### src/rtl/phy_link_pkg.sv
// Shared types and constants for the PHY transmit link controller.
package phy_link_pkg;

  typedef enum logic [1:0] {
    IDLE   = 2'd0,
    TRAIN  = 2'd1,
    ACTIVE = 2'd2
  } link_state_t;

  localparam logic [31:0] IDLE_WORD_DFLT = 32'hBCBCBCBC;

endpackage

### src/rtl/phy_link_ctrl_if.sv
// Requester handshake bundle: two sources offering words to the link controller.
interface phy_link_ctrl_if #(
  parameter int DATA_W = 32
);
  logic              req_valid_0;
  logic              req_valid_1;
  logic [DATA_W-1:0] req_data_0;
  logic [DATA_W-1:0] req_data_1;
  logic              req_ready_0;
  logic              req_ready_1;

  modport master (
    output req_valid_0, req_valid_1, req_data_0, req_data_1,
    input  req_ready_0, req_ready_1
  );

  modport slave (
    input  req_valid_0, req_valid_1, req_data_0, req_data_1,
    output req_ready_0, req_ready_1
  );
endinterface

### src/rtl/phy_rr_arbiter.sv
// Two-way round-robin arbiter with a burst limit; grant is combinational,
// owner/pointer/burst count update on accepted words.
module phy_rr_arbiter #(
  parameter int MAX_BURST = 4
) (
  input  logic       clk_2f,
  input  logic       reset,
  input  logic       en,
  input  logic [1:0] req_valid,
  output logic [1:0] gnt
);
  localparam int CNT_W = $clog2(MAX_BURST + 1);
  localparam logic [CNT_W-1:0] BURST_MAX = CNT_W'(MAX_BURST);

  logic [1:0]       owner;
  logic             ptr;
  logic [CNT_W-1:0] burst_cnt;
  logic             keep;

  always_comb begin
    gnt  = 2'b00;
    keep = (|(owner & req_valid)) && (burst_cnt < BURST_MAX);
    if (en) begin
      if (keep)                gnt      = owner;
      else if (req_valid[ptr])  gnt[ptr]  = 1'b1;
      else if (req_valid[~ptr]) gnt[~ptr] = 1'b1;
    end
  end

  // A same-owner grant at the limit only happens when the other side is idle,
  // so the burst count restarts instead of saturating.
  always_ff @(posedge clk_2f or posedge reset) begin
    if (reset) begin
      owner     <= 2'b00;
      ptr       <= 1'b0;
      burst_cnt <= '0;
    end else if (|gnt) begin
      owner <= gnt;
      ptr   <= gnt[0];
      if ((gnt == owner) && (burst_cnt < BURST_MAX)) burst_cnt <= burst_cnt + CNT_W'(1);
      else                                          burst_cnt <= CNT_W'(1);
    end else begin
      owner     <= 2'b00;
      burst_cnt <= '0;
    end
  end
endmodule

### src/rtl/phy_link_ctrl.sv
// Transmit link controller: IDLE/TRAIN/ACTIVE bring-up FSM, registered PHY drive,
// and round-robin sharing of the PHY input between two requesters.
module phy_link_ctrl
  import phy_link_pkg::*;
#(
  parameter int                DATA_W      = 32,
  parameter int                TRAIN_WORDS = 4,
  parameter int                MAX_BURST   = 4,
  parameter logic [DATA_W-1:0] IDLE_WORD   = DATA_W'(IDLE_WORD_DFLT)
) (
  input  logic              clk_2f,
  input  logic              reset,
  input  logic              link_en,
  phy_link_ctrl_if.slave    req,
  output logic              phy_active,
  output logic              phy_valid,
  output logic [DATA_W-1:0] phy_data,
  output logic              link_up,
  output logic [1:0]        grant
);
  localparam int CNT_W = $clog2(TRAIN_WORDS + 1);
  localparam logic [CNT_W-1:0] TRAIN_LAST = CNT_W'(TRAIN_WORDS - 1);

  link_state_t       state, state_nxt;
  logic [CNT_W-1:0]  train_cnt, train_cnt_nxt;
  logic              arb_en;
  logic [1:0]        gnt;
  logic              active_nxt, valid_nxt, link_up_nxt;
  logic [DATA_W-1:0] data_nxt;
  logic [1:0]        grant_nxt;

  // Dropping link_en blocks acceptance in the same cycle.
  assign arb_en = (state == ACTIVE) && link_en;

  phy_rr_arbiter #(.MAX_BURST(MAX_BURST)) u_arb (
    .clk_2f    (clk_2f),
    .reset     (reset),
    .en        (arb_en),
    .req_valid ({req.req_valid_1, req.req_valid_0}),
    .gnt       (gnt)
  );

  assign req.req_ready_0 = gnt[0];
  assign req.req_ready_1 = gnt[1];

  always_comb begin
    state_nxt     = state;
    train_cnt_nxt = train_cnt;
    active_nxt    = 1'b0;
    valid_nxt     = 1'b0;
    link_up_nxt   = 1'b0;
    data_nxt      = '0;
    grant_nxt     = 2'b00;
    unique case (state)
      IDLE: begin
        train_cnt_nxt = '0;
        if (link_en) state_nxt = TRAIN;
      end
      TRAIN: begin
        if (!link_en) begin
          state_nxt     = IDLE;
          train_cnt_nxt = '0;
        end else begin
          active_nxt = 1'b1;
          data_nxt   = IDLE_WORD;
          if (train_cnt == TRAIN_LAST) begin
            state_nxt     = ACTIVE;
            train_cnt_nxt = '0;
          end else begin
            train_cnt_nxt = train_cnt + CNT_W'(1);
          end
        end
      end
      ACTIVE: begin
        if (!link_en) begin
          state_nxt = IDLE;
        end else begin
          active_nxt  = 1'b1;
          link_up_nxt = 1'b1;
          if (|gnt) begin
            valid_nxt = 1'b1;
            data_nxt  = gnt[1] ? req.req_data_1 : req.req_data_0;
            grant_nxt = gnt;
          end else begin
            data_nxt = IDLE_WORD;
          end
        end
      end
      default: state_nxt = IDLE;
    endcase
  end

  always_ff @(posedge clk_2f or posedge reset) begin
    if (reset) begin
      state      <= IDLE;
      train_cnt  <= '0;
      phy_active <= 1'b0;
      phy_valid  <= 1'b0;
      phy_data   <= '0;
      link_up    <= 1'b0;
      grant      <= 2'b00;
    end else begin
      state      <= state_nxt;
      train_cnt  <= train_cnt_nxt;
      phy_active <= active_nxt;
      phy_valid  <= valid_nxt;
      phy_data   <= data_nxt;
      link_up    <= link_up_nxt;
      grant      <= grant_nxt;
    end
  end
endmodule

### src/flat_wrapper.sv
// flat-port wrapper written by rule: the top's interface ports become plain ports
module phy_link_ctrl_flat import phy_link_pkg::*;
#(
  parameter int                DATA_W      = 32,
  parameter int                TRAIN_WORDS = 4,
  parameter int                MAX_BURST   = 4,
  parameter logic [DATA_W-1:0] IDLE_WORD   = DATA_W'(IDLE_WORD_DFLT)
)
  (clk_2f, reset, link_en, phy_active, phy_valid, phy_data, link_up, grant, req_req_valid_0, req_req_valid_1, req_req_data_0, req_req_data_1, req_req_ready_0, req_req_ready_1);
  phy_link_ctrl_if #(.DATA_W(DATA_W)) req_i ();
  input  logic clk_2f;
  input  logic reset;
  input  logic link_en;
  output logic phy_active;
  output logic phy_valid;
  output logic [DATA_W-1:0] phy_data;
  output logic link_up;
  output logic [1:0] grant;
  input wire logic [$bits(req_i.req_valid_0)-1:0] req_req_valid_0;
  input wire logic [$bits(req_i.req_valid_1)-1:0] req_req_valid_1;
  input wire logic [$bits(req_i.req_data_0)-1:0] req_req_data_0;
  input wire logic [$bits(req_i.req_data_1)-1:0] req_req_data_1;
  output wire logic [$bits(req_i.req_ready_0)-1:0] req_req_ready_0;
  output wire logic [$bits(req_i.req_ready_1)-1:0] req_req_ready_1;
  assign req_i.req_valid_0 = req_req_valid_0;
  assign req_i.req_valid_1 = req_req_valid_1;
  assign req_i.req_data_0 = req_req_data_0;
  assign req_i.req_data_1 = req_req_data_1;
  assign req_req_ready_0 = req_i.req_ready_0;
  assign req_req_ready_1 = req_i.req_ready_1;
  phy_link_ctrl #(.DATA_W(DATA_W), .TRAIN_WORDS(TRAIN_WORDS), .MAX_BURST(MAX_BURST), .IDLE_WORD(IDLE_WORD)) u_core (.clk_2f(clk_2f), .reset(reset), .link_en(link_en), .req(req_i), .phy_active(phy_active), .phy_valid(phy_valid), .phy_data(phy_data), .link_up(link_up), .grant(grant));
endmodule
### config.mk
export PLATFORM = asap7
export DESIGN_NAME = phy_link_ctrl_flat
export DESIGN_NICKNAME = d
export VERILOG_FILES = /design/src/rtl/phy_link_pkg.sv /design/src/rtl/phy_link_ctrl_if.sv /design/src/rtl/phy_rr_arbiter.sv /design/src/rtl/phy_link_ctrl.sv /design/src/flat_wrapper.sv
export SDC_FILE = /design/constraint.sdc
export NUM_CORES = 1
export LEC_CHECK = 0
export BUFFER_PORTS_ARGS = -buffer_cell BUFx4_ASAP7_75t_R
export CORE_ASPECT_RATIO = 1.5
export CORE_MARGIN = 0.75
export CORE_UTILIZATION = 38
export CORNER = TC
export CTS_CLUSTER_DIAMETER = 10
export DETAILED_ROUTE_END_ITERATION = 10
export PLACE_DENSITY = 0.66
export SLEW_MARGIN = 20
export SYNTH_ARGS = -nofsm -noshare
export SYNTH_HDL_FRONTEND = slang
export SYNTH_SLANG_ARGS = --single-unit
export TNS_END_PERCENT = 20
### constraint.sdc
# times in ps, capacitances in fF
create_clock -name clk_2f -period 460 [get_ports clk_2f]
set_clock_uncertainty 15 [all_clocks]
set_input_delay 92 -clock clk_2f [delete_from_list [all_inputs] [get_ports clk_2f]]
set_output_delay 92 -clock clk_2f [all_outputs]
set_load 1 [all_outputs]
Word-level counts from Yosys, hierarchy flattened
Index checks and enable logic that the tools add are counted.
W data, S select, Z words.
{"block": "totals", "in_bits": 69, "elab_cells": 73, "n_memories": 0, "mem_bits_rw": 0, "rom_bits": 0, "output_inout_bits": 39, "register_bits": 48, "latchBits": 0}
{"block": "classes", "bitwise_logic": 2, "multipliers": 0, "n_addsub": 2, "n_eq_ne": 7, "n_lt_le_gt_ge": 5, "muxes": 36, "n_reduce_logical": 11, "div": 0, "n_shift": 0}
{"op": "$mux W32", "n": 4}
{"op": "$pmux W32 S2", "n": 1}
{"op": "$mux W2", "n": 11}
{"op": "$mux W1", "n": 12}
{"op": "$mux W3", "n": 4}
{"op": "$add A3 B1 Y3 const B", "n": 2}
{"op": "$pmux W2 S3", "n": 1}
{"op": "$pmux W3 S2", "n": 1}
{"op": "$reduce_or A2 Y1", "n": 3}
{"op": "$logic_and A1 B1 Y1", "n": 5}
{"op": "$lt A1 B2 Y1 const B", "n": 2}
{"op": "$ne A2 B2 Y1 const B", "n": 2}
{"op": "$eq A3 B2 Y1 const B", "n": 1}
{"op": "$lt A3 B3 Y1 const B", "n": 1}
{"op": "$ne A3 B2 Y1 const B", "n": 1}
{"op": "$reduce_and A3 Y1", "n": 1}
{"op": "$and A2 B2 Y2", "n": 1}
{"op": "$demux W1 S1", "n": 2}
{"op": "$eq A2 B1 Y1 const B", "n": 1}
{"op": "$eq A2 B2 Y1", "n": 1}
{"op": "$eq A2 B2 Y1 const B", "n": 1}
{"op": "$ge A1 B1 Y1 const B", "n": 2}
{"op": "$logic_not A2 Y1", "n": 1}
{"op": "$reduce_bool A2 Y1", "n": 1}
{"op": "$not A1 Y1", "n": 1}

Longest topological paths before layout
Gate-level depths: netlist (run 1).
{"block": "depth", "depth_word": 13, "depth_mapped": 8, "mapped_depth_nobuf": 6}

Modules after synthesis
A second synthesis (run 1) with hierarchy kept.
{"block": "hier_totals", "cells_unflattened": 252, "hier_area_um2": 34.832}
{"mod": "phy_link_ctrl", "instances": 1, "seq_area_each_um2": 15.921, "area_per_inst_um2": 29.787, "cells_per_inst": 216}
{"mod": "phy_rr_arbiter", "instances": 1, "seq_area_each_um2": 2.274, "area_per_inst_um2": 5.045, "cells_per_inst": 36}

Worst setup path before layout (run 1)
OpenSTA, ideal clock, no wires.
{"block": "synth_path", "path_type": "input-to-output", "start": "input port req_req_valid_1", "end": "output port req_req_ready_1", "arrival_ps": 236.9, "setup_slack_ps": 116.1, "path_buffers": 1, "cell_stages": 6, "t_required_ps": 353.0, "path_cell_list": "AO22x1 AOI22x1 NOR2x2 NAND2x1 BUFx6f INVx1"}
{"block": "synth_via", "elab_chain_cells": 6, "word_cells_on_any_way": 11, "classes_between": "8 x mux; 1 x bitwise; 2 x reduce/logical"}
{"item": "from (decl)", "line_no": "flat_wrapper.sv:20", "source": "input wire logic [$bits(req_i.req_valid_1)-1:0] req_req_valid_1;"}
{"item": "$mux W1 (not written as such) (2 in a row)", "line_no": "phy_rr_arbiter.sv:26", "source": "else if (req_valid[~ptr]) gnt[~ptr] = 1'b1;"}
{"item": "$mux W2", "line_no": "phy_rr_arbiter.sv:26"}
{"item": "$mux W2", "line_no": "phy_rr_arbiter.sv:25", "source": "else if (req_valid[ptr]) gnt[ptr] = 1'b1;"}
{"item": "$mux W2 *", "line_no": "phy_rr_arbiter.sv:24", "source": "if (keep) gnt = owner;"}
{"item": "$mux W2 *", "line_no": "phy_rr_arbiter.sv:23", "source": "if (en) begin"}
{"item": "to (decl)", "line_no": "flat_wrapper.sv:24", "source": "output wire logic [$bits(req_i.req_ready_1)-1:0] req_req_ready_1;"}
Mark *: on every way between the ends. The rest lies on a longest branch, timed or not. The select of a mux whose other input is x is not followed.

Final worst setup path (run 1)
{"block": "layout_path", "start": "register u_core.u_arb.owner[0]", "end": "output port req_req_ready_1"}
{"block": "layout_via", "elab_chain_cells": 5}
{"item": "from (decl)", "line_no": "phy_rr_arbiter.sv:15", "source": "logic [1:0] owner;"}
{"item": "from (signal assigned)", "line_no": "phy_rr_arbiter.sv:38", "source": "owner <= gnt;"}
{"item": "$and A2 B2 Y2", "line_no": "phy_rr_arbiter.sv:22", "source": "keep = (|(owner & req_valid)) && (burst_cnt < BURST_MAX);"}
{"item": "$reduce_or A2 Y1", "line_no": "phy_rr_arbiter.sv:22"}
{"item": "$logic_and A1 B1 Y1", "line_no": "phy_rr_arbiter.sv:22"}
{"item": "$mux W2", "line_no": "phy_rr_arbiter.sv:24"}
{"item": "$mux W2", "line_no": "phy_rr_arbiter.sv:23"}
Every way passes these cells.

==> results of run 1 <==
[logic make-up after synthesis]
kind of cell	count (synthesis)
DFF	46
other	1
AOI/OAI and AO/OA	51
xor gates and xnor gates	3
and+or+nand+nor	23
buffers and inverters	61
[state kept, by name (all words and copies together), names as in the netlist]
register,flops
u_core.u_arb.ptr,1
u_core.phy_active,1
u_core.train_cnt,3
u_core.u_arb.burst_cnt,3
u_core.state,2
u_core.phy_valid,1
u_core.phy_data,32
u_core.link_up,1
u_core.u_arb.owner,2
[area by class of cell]
type / instances / area, µm²
Clock inverter: 1 / 0.07290
Multi-Input combinational cell: 77 / 11.01
Tap cell: 82 / 2.391
Tie cell: 46 / 2.012
Clock buffer: 7 / 0.6561
Sequential cell: 46 / 17.44
Inverter: 49 / 2.289
Fill cell: 451 / 35.98
Timing Repair Buffer: 110 / 11.24
[worst paths after layout]
check	start	endpoint	slack, ps	cells past startpoint
max in group asynchronous	reset	u_core.phy_data[13]	319	2
worst min-delay path	req_req_data_0[16]	u_core.phy_data[16]	44	2
min in group asynchronous	reset	u_core.phy_data[20]	68	2
worst min register to register	u_core.train_cnt[2]	u_core.train_cnt[2]	50	2
worst max register to register	u_core.u_arb.burst_cnt[2]	u_core.phy_data[20]	105	7
worst max-delay path	u_core.u_arb.owner[0]	req_req_ready_1	38	7
[where the power goes]
group / switching [mW] / internal [mW]
Sequential: 0.00137 / 0.0763
Combinational: 0.0147 / 0.0230
Clock: 0.0368 / 0.0249
Total: 0.0529 / 0.124
[through the flow]
| stage | instances | power (mW) | worst slack [ps] | util [%] |
|---|---|---|---|---|
| finish | 418 | 0.1771 | 37.79 | 56.69 |
| global route | 418 | 0.1847 | 17.09 | 56.69 |
| CTS | 418 | 0.1792 | 36.23 | 56.69 |
| detailed placement | 410 | 0.1180 | 74.16 | 55.82 |
| global placement | 410 | 0.1178 | 74.52 | 55.82 |
| floorplan | 230 | 0.09450 | 116.1 | - |
[cells in the mapped netlist, drive strengths merged]
cell,n
INV,49
DFFASRHQN,46
OA221,20
AO32,13
BUF,12
AO21,6
AND2,5
AND3,5
NAND2,5
OA21,5
AND4,2
OAI21,2
OR4,2
XNOR2,2
AND5,1
AO22,1
AOI21,1
AOI22,1
NAND3,1
NOR2,1
OA211,1
OA222,1
OR2,1
TIEHI,1
XOR2,1
[layer usage]
layer / up-vias / wire [µm] / global-route usage (%)
M1: 886 / - / -
M2: 1212 / 191 / 12.67
M3: 139 / 329 / 15.59
M4: 51 / 76 / 3.968
M5: 0 / 42 / 3.394
M6: 0 / 0 / 0
M7: - / 0 / 0
==> impl_metrics.yaml, run 1 <==
worst_setup_path:
  cp.required_ps: 353
  path_cells: "INVx5, AO22x1, AOI22x1, NOR2x2, NAND2x1, INVx1, BUFx4"
  max_stage_delay_ps: 82
  start_kind: "flop"
  critPathCaptureType: "output pin"
  slowest_stage: "DFFASRHQNx1"
  critPathKind: "reg -> out"
  crit_family: "flip-flops"
  path_max_fanout: 14
  crit_buf_inv: 3
  arrival_ps: 315
synth:
  yosysWarnings: 1
  ys_types: 33
  synth-adder-area-share_pct: 0
  synth_cells: 185
  yosys.area_share.simple_pct: 7.431
  synth_top_area_share_pct: 54.19
  yosysTopAreaCell: "DFFASRHQNx1"
  syn-cell-area_um2: 32.18
  synth_comb_area_leader: "compound AO/OA/AOI/OAI gates"
  synth_compound_area_share_pct: 25.28
  ys_seq_area_share_pct: 54.19
  ys_ff_latch: 46
  yosys-top-cells-area: "DFFASRHQNx1 54%, OA221x2 14%, INVx1 6.1%, AO32x1 4.7%, BUFx6f 3.2%"
  synth_xor_area_share_pct: 1.495
  syn_area_per_cell_um2: 0.1739
floorplanning:
  die_h_um: 12.77
  die_area_um2: 115.1
  core_um2: 83.09
  ios: 108
  start_util_pct: 38.73
  fp-row-count: 41
  die_w_um: 9.013
clock_tree:
  cts.sinks: 46
  path_clk_slew_ps: 25
  root_buffer: "BUFx4"
  cts_resized: 0
  holdBufCountCts: 0
  cts_buffer_depth: 2
  cts_tree: "built"
  postCtsSetupBuffers: 0
  cts_max_level: 2
  clock_latency_ps: 57
  cts-buffers-inserted: 5
routing:
  drt_iter0_markers: 25
  drtAntennaViolNets: 0
  wirelength_um: 640
  dr.pass1.iters: 3
  viasPerCell: 5.474
  routedWlPerCell_um: 1.531
  drc_errors: 0
  vias: 2288
layout:
  layout_common_cells: "112 x BUFx4, 46 x DFFASRHQNx1, 46 x TIEHIx1"
  n_antenna_cell: 0
  nNetsFinal: 404
  final_common_cell: "BUFx4"
  area_growth_syn_to_layout_pct: 46.40
  design_area_um2: 47.11
  drive_gt1_share_pct: 47.92
global_route:
  first_global_vias: 2450
  grt_pass1_wl_um: 1067
  overflow: 0
  track_usage_pct: 7.262
  grt_max_degree: 47
sta:
  setup_viol: 0
  worstMarginPinSlew_ps: 201.6
  fin_setup_tns_ps: 0
  min_period_ps: 422.2
  final_hold_viol_count: 0
  post-route-period-util_pct: 91.79
  fmax_mhz: 2368
  finalMaxSlewViolations: 0
  slew-limit-headroom_pct: 36.99
  rsz0062_at_grt: "no"
  whs_ps: 43.94
placed_design:
  post_dp_cell_area_um2: 46.38
  port_buffers: 107
  dp_hpwl_um: 495.8
  place.gp.congestion: 0.5332
power:
  peakVddDrop_mv: 1.300
  leakage_nw: 35.88
  powerDensity_nw_per_um2: 3760
job:
  cap_violations: 0
worst_hold_path:
  hold_path_class: "in -> reg"
outcome:
  status: "completed"
No activity file was read; power rests on OpenSTA's default activity.
==> run 2, diff against run 1 <==
- CELL_PAD_IN_SITES_DETAIL_PLACEMENT: unset -> 0
- CELL_PAD_IN_SITES_GLOBAL_PLACEMENT: unset -> 2
- CORE_UTILIZATION: 38 -> 34
- PLACE_DENSITY: 0.66 -> unset
- PLACE_DENSITY_LB_ADDON: unset -> 0.1
==> impl_metrics.yaml, run 2 (synthesis gave the netlist of run 1 again) <==
sta:
  worstMarginPinSlew_ps: 200.6
  fin_setup_tns_ps: 0
  whs_ps: 42.41
  final_hold_viol_count: 0
  finalMaxSlewViolations: 0
  fmax_mhz: 2346
  min_period_ps: 426.2
  rsz0062_at_grt: "no"
  setup_viol: 0
  slew-limit-headroom_pct: 37.31
  post-route-period-util_pct: 92.66
  setup_ws_ps: 33.76
routing:
  dr.pass1.iters: 3
  route.m4.wl_um: 73
  vias: 2281
  routedWlPerCell_um: 1.600
  wirelength_um: 675
  viasPerCell: 5.405
  m3_length_um: 330
  drtAntennaViolNets: 0
  drt_iter0_markers: 28
  wl_m2_um: 218
  drc_errors: 0
floorplanning:
  start_util_pct: 35.15
  die_w_um: 9.443
  core_um2: 91.53
  die_area_um2: 126.7
  ios: 108
  fp-row-count: 43
  die_h_um: 13.42
clock_tree:
  cts.sinks: 46
  holdBufCountCts: 0
  clock_latency_ps: 57
  postCtsSetupBuffers: 0
  cts_buffer_depth: 2
  cts_max_level: 2
  path_clk_slew_ps: 26
  cts_resized: 0
  cts_tree: "built"
  root_buffer: "BUFx4"
  cts-buffers-inserted: 5
worst_setup_path:
  critPathKind: "reg -> out"
  max_stage_delay_ps: 82
  cp.required_ps: 353
  path_max_fanout: 14
  start_kind: "flop"
  path_cells: "INVx5, AO22x1, AOI22x1, NOR2x2, NAND2x1, INVx1, BUFx4"
  arrival_ps: 319
  slowest_stage: "DFFASRHQNx1"
  crit_buf_inv: 3
  critPathCaptureType: "output pin"
  crit_family: "flip-flops"
placed_design:
  dp_cells: 414
  place_ws_ps: 70.25
  post_dp_cell_area_um2: 46.44
  place.gp.congestion: 0.5380
  port_buffers: 107
  dp_hpwl_um: 522.8
power:
  leakage_nw: 36.07
  switching_share_pct: 28.52
  clkPwrFrac_pct: 40.2
  p_int_mw: 0.1380
  net-switching-power_mw: 0.05506
  peakVddDrop_mv: 2.010
  finalPower_mw: 0.1931
  pwr-share-seq_pct: 40.2
  powerDensity_nw_per_um2: 4071
  combPwrFrac_pct: 19.6
global_route:
  grt_max_degree: 47
  first_global_vias: 2354
  overflow: 0
  track_usage_pct: 6.844
  grt_pass1_wl_um: 1076
layout:
  area_growth_syn_to_layout_pct: 47.39
  final_common_cell: "BUFx4"
  layout.cells.non_filler: 422
  largestRegisters: "u_core.phy_data x32, u_core.train_cnt x3, u_core.u_arb.burst_cnt x3"
  design_area_um2: 47.43
  nNetsFinal: 404
  drive_gt1_share_pct: 47.92
  final_util_pct: 51.82
  regMostFlops: "u_core.phy_data"
  layout_common_cells: "112 x BUFx4, 46 x DFFASRHQNx1, 46 x TIEHIx1"
  largest_reg_flops: 32
  n_antenna_cell: 0
job:
  cap_violations: 0
outcome:
  status: "completed"
worst_hold_path:
  hold_path_class: "in -> reg"
[run 2: area by class of cell]
| cell class | instances | area (µm²) |
|---|---|---|
| fillers | 506 | 44.10 |
| inverters | 49 | 2.289 |
| multi-input cells | 77 | 11.01 |
| flip-flops and latches | 46 | 17.44 |
| well taps | 86 | 2.508 |
| tie cells | 46 | 2.012 |
| clock inverters | 1 | 0.07290 |
| repair buffers | 110 | 11.18 |
| clock buffers | 7 | 0.9185 |
[run 2: worst register-to-register path: stages, from the launching register on]
cell         delay (ps)
DFFASRHQNx1          83
INVx2                29
AND3x1               72
AND2x6               44
NAND2x1              11
BUFx3                36
OA221x2              51
[run 2: routing by layer]
metal  track usage (%)  up-vias  part of all wire, %
M3               13.82      152                   49
M2               12.48     1194                   32
M6                   0        0                    0
M5               4.167        0                  7.9
M4               3.275       49                   11
M7                   0        -                    0
M1                   -      886                    -
[run 2: worst paths after layout]
path,start,end,slack [ps],cells after the start
worst max register to register,u_core.state[1],u_core.phy_data[27],116,6
max in group asynchronous,reset,u_core.state[1],320,2
worst min register to register,u_core.train_cnt[2],u_core.train_cnt[2],50,2
min in group asynchronous,reset,u_core.phy_data[10],69,2
worst max-delay path,u_core.u_arb.owner[0],req_req_ready_1,34,7
worst min-delay path,req_req_data_0[24],u_core.phy_data[24],42,2
[run 2: power by group through the flow]
stage	combinational, mW	clock (mW)	sequential (mW)
3_5_place_dp	0.0380	0	0.0800
3_3_place_gp	0.0380	0	0.0800
4_1_cts	0.0381	0.0797	0.0776
5_1_grt	0.0399	0.0831	0.0778
6_report	0.0378	0.0776	0.0776
2_1_floorplan	0.0146	0	0.0799
==> run 3, diff against run 2 <==
- ABC_AREA: unset -> 1
==> impl_metrics.yaml, run 3 <==
outcome:
  status: "completed"
global_route:
  grt_max_degree: 47
  top_usage_layer: "M3"
  m4_usage_pct: 3.265
  track_usage_pct: 7.051
  overflow: 0
  use_m3_pct: 14.40
  gr-usage-m2_pct: 12.88
  first_global_vias: 2635
  grt_pass1_wl_um: 1210
clock_tree:
  cts_buffer_depth: 2
  cts_tree: "built"
  cts_resized: 0
  clock_latency_ps: 57
  cts-buffers-inserted: 5
  holdBufCountCts: 0
  root_buffer: "BUFx4"
  path_clk_slew_ps: 26
  cts_max_level: 2
  cts.sinks: 46
  postCtsSetupBuffers: 0
synth:
  synth_async_sr_flop_share_pct: 100.0
  synth_common_cells: "49 x INVx1, 46 x DFFASRHQNx1, 26 x NOR2x1, 25 x AOI21x1, 24 x OAI21x1"
  yosysTopAreaCell: "DFFASRHQNx1"
  synth_cells: 237
  synth_top_area_share_pct: 49.30
  syn_area_per_cell_um2: 0.1492
  yosys-top-cells-area: "DFFASRHQNx1 49%, AOI21x1 8.2%, OAI21x1 7.9%, NOR2x1 6.4%, INVx1 6.1%"
  syn-cell-area_um2: 35.37
  ys_ff_latch: 46
  ys_types: 29
  yosysMostFrequentCell: "INVx1"
  ys.flop_type: "DFFASRHQNx1"
  ys_seq_area_share_pct: 49.30
  yosysWarnings: 1
floorplanning:
  ios: 108
  die_h_um: 13.99
  start_util_pct: 34.25
  fp-row-count: 46
  die_area_um2: 137.5
  core_um2: 103.3
  die_w_um: 9.827
placed_design:
  place_ws_ps: 82.05
  place.gp.congestion: 0.5269
  port_buffers: 107
  post_dp_cell_area_um2: 49.97
  dp_cells: 473
  dp_hpwl_um: 569
worst_setup_path:
  critPathKind: "reg -> out"
  timing.rr.end: "u_core.u_arb.burst_cnt[2]"
  cp.required_ps: 353
  arrival_ps: 312
  start_kind: "flop"
  worstSetupEndpoint: "req_req_ready_1"
  timing.rr.start: "u_core.u_arb.owner[0]"
  critPathCaptureType: "output pin"
  reg2reg_depth: 8
  critPathLaunch: "u_core.u_arb.owner[0]"
  reg2reg_slack_ps: 129
  path_max_fanout: 13
routing:
  wl_m2_um: 254
  viasPerCell: 5.277
  wirelength_um: 758
  drtAntennaViolNets: 0
  routedWlPerCell_um: 1.576
  dr.pass1.iters: 2
  route.m4.wl_um: 68
  drc_errors: 0
  vias: 2538
  drt_iter0_markers: 44
  m3_length_um: 374
layout:
  regMostFlops: "u_core.phy_data"
  drive_gt1_share_pct: 41.39
  layout.cells.non_filler: 481
  area_growth_syn_to_layout_pct: 43.98
  nNetsFinal: 457
  final_common_cell: "BUFx4"
  n_antenna_cell: 0
  design_area_um2: 50.93
  largestRegisters: "u_core.phy_data x32, u_core.train_cnt x3, u_core.u_arb.burst_cnt x3"
  layout_common_cells: "112 x BUFx4, 48 x INVx1, 46 x DFFASRHQNx1, 46 x TIEHIx1, 26 x NOR2x1"
  largest_reg_flops: 32
  final_util_pct: 49.31
sta:
  slew-limit-headroom_pct: 37.13
  whs_ps: 43.84
  post-route-period-util_pct: 91.17
  rsz0062_at_grt: "no"
  final_hold_viol_count: 0
  min_period_ps: 419.4
  finalMaxSlewViolations: 0
  setup_ws_ps: 40.62
  fin_setup_tns_ps: 0
  setup_viol: 0
  fmax_mhz: 2384
  worstMarginPinSlew_ps: 201.2
power:
  peakVddDrop_mv: 1.279
  powerDensity_nw_per_um2: 4795
  finalPower_mw: 0.2442
  leakage_nw: 38.45
worst_hold_path:
  hold_path_class: "in -> reg"
  hold_start: "req_req_data_1[8]"
job:
  cap_violations: 0
[run 3: cell type report]
| class | count | area (µm²) |
|---|---|---|
| Clock buffer | 8 | 0.9623 |
| Sequential cell | 46 | 17.44 |
| Timing Repair Buffer | 112 | 11.42 |
| Tap cell | 92 | 2.683 |
| Tie cell | 46 | 2.012 |
| Multi-Input combinational cell | 123 | 13.91 |
| Fill cell | 580 | 52.36 |
| Inverter | 54 | 2.508 |
[run 3: where the power goes]
group | internal [mW] | switching [mW]
Clock | 0.0382 | 0.0373
Sequential | 0.0899 | 0.00408
Combinational | 0.0394 | 0.0353
Total | 0.167 | 0.0767
[run 3: how the worst min path moves through the flow]
stage / slack [ps] / depth (start not counted) / end
2_1_floorplan: 51 / 2 / u_core.train_cnt[2]
3_3_place_gp: 54 / 2 / u_core.train_cnt[2]
3_5_place_dp: 55 / 2 / u_core.train_cnt[2]
4_1_cts: 43 / 2 / u_core.phy_data[9]
5_1_grt: 40 / 2 / u_core.phy_data[0]
6_report: 44 / 2 / u_core.phy_data[8]
[run 3: layer usage]
metal / vias up / part of all wire, %
M5: 0 / 7.9
M7: - / 0
M2: 1312 / 34
M6: 0 / 0
M4: 65 / 9.0
M3: 158 / 49
M1: 1003 / -
[run 3: critical path, cell delays in order (launching register included)]
cell         delay, ps
DFFASRHQNx1         76
INVx3               20
NAND2x2             10
AOI21x1             31
AND2x2              51
NOR2x2              29
BUFx4               33
[run 3: logic make-up (layout without fill, tap and decap cells)]
| logic type | count (synthesis) | after routing | share of synthesized area, % |
|---|---|---|---|
| AOI/OAI and AO/OA | 83 | 83 | 27.86 |
| xor gates and xnor gates | 1 | 1 | 0.4534 |
| buffers and inverters | 67 | 174 | 11.25 |
| DFF | 46 | 46 | 49.30 |
| other | 1 | 46 | 0.1237 |
| and+or+nand+nor | 39 | 39 | 11.01 |
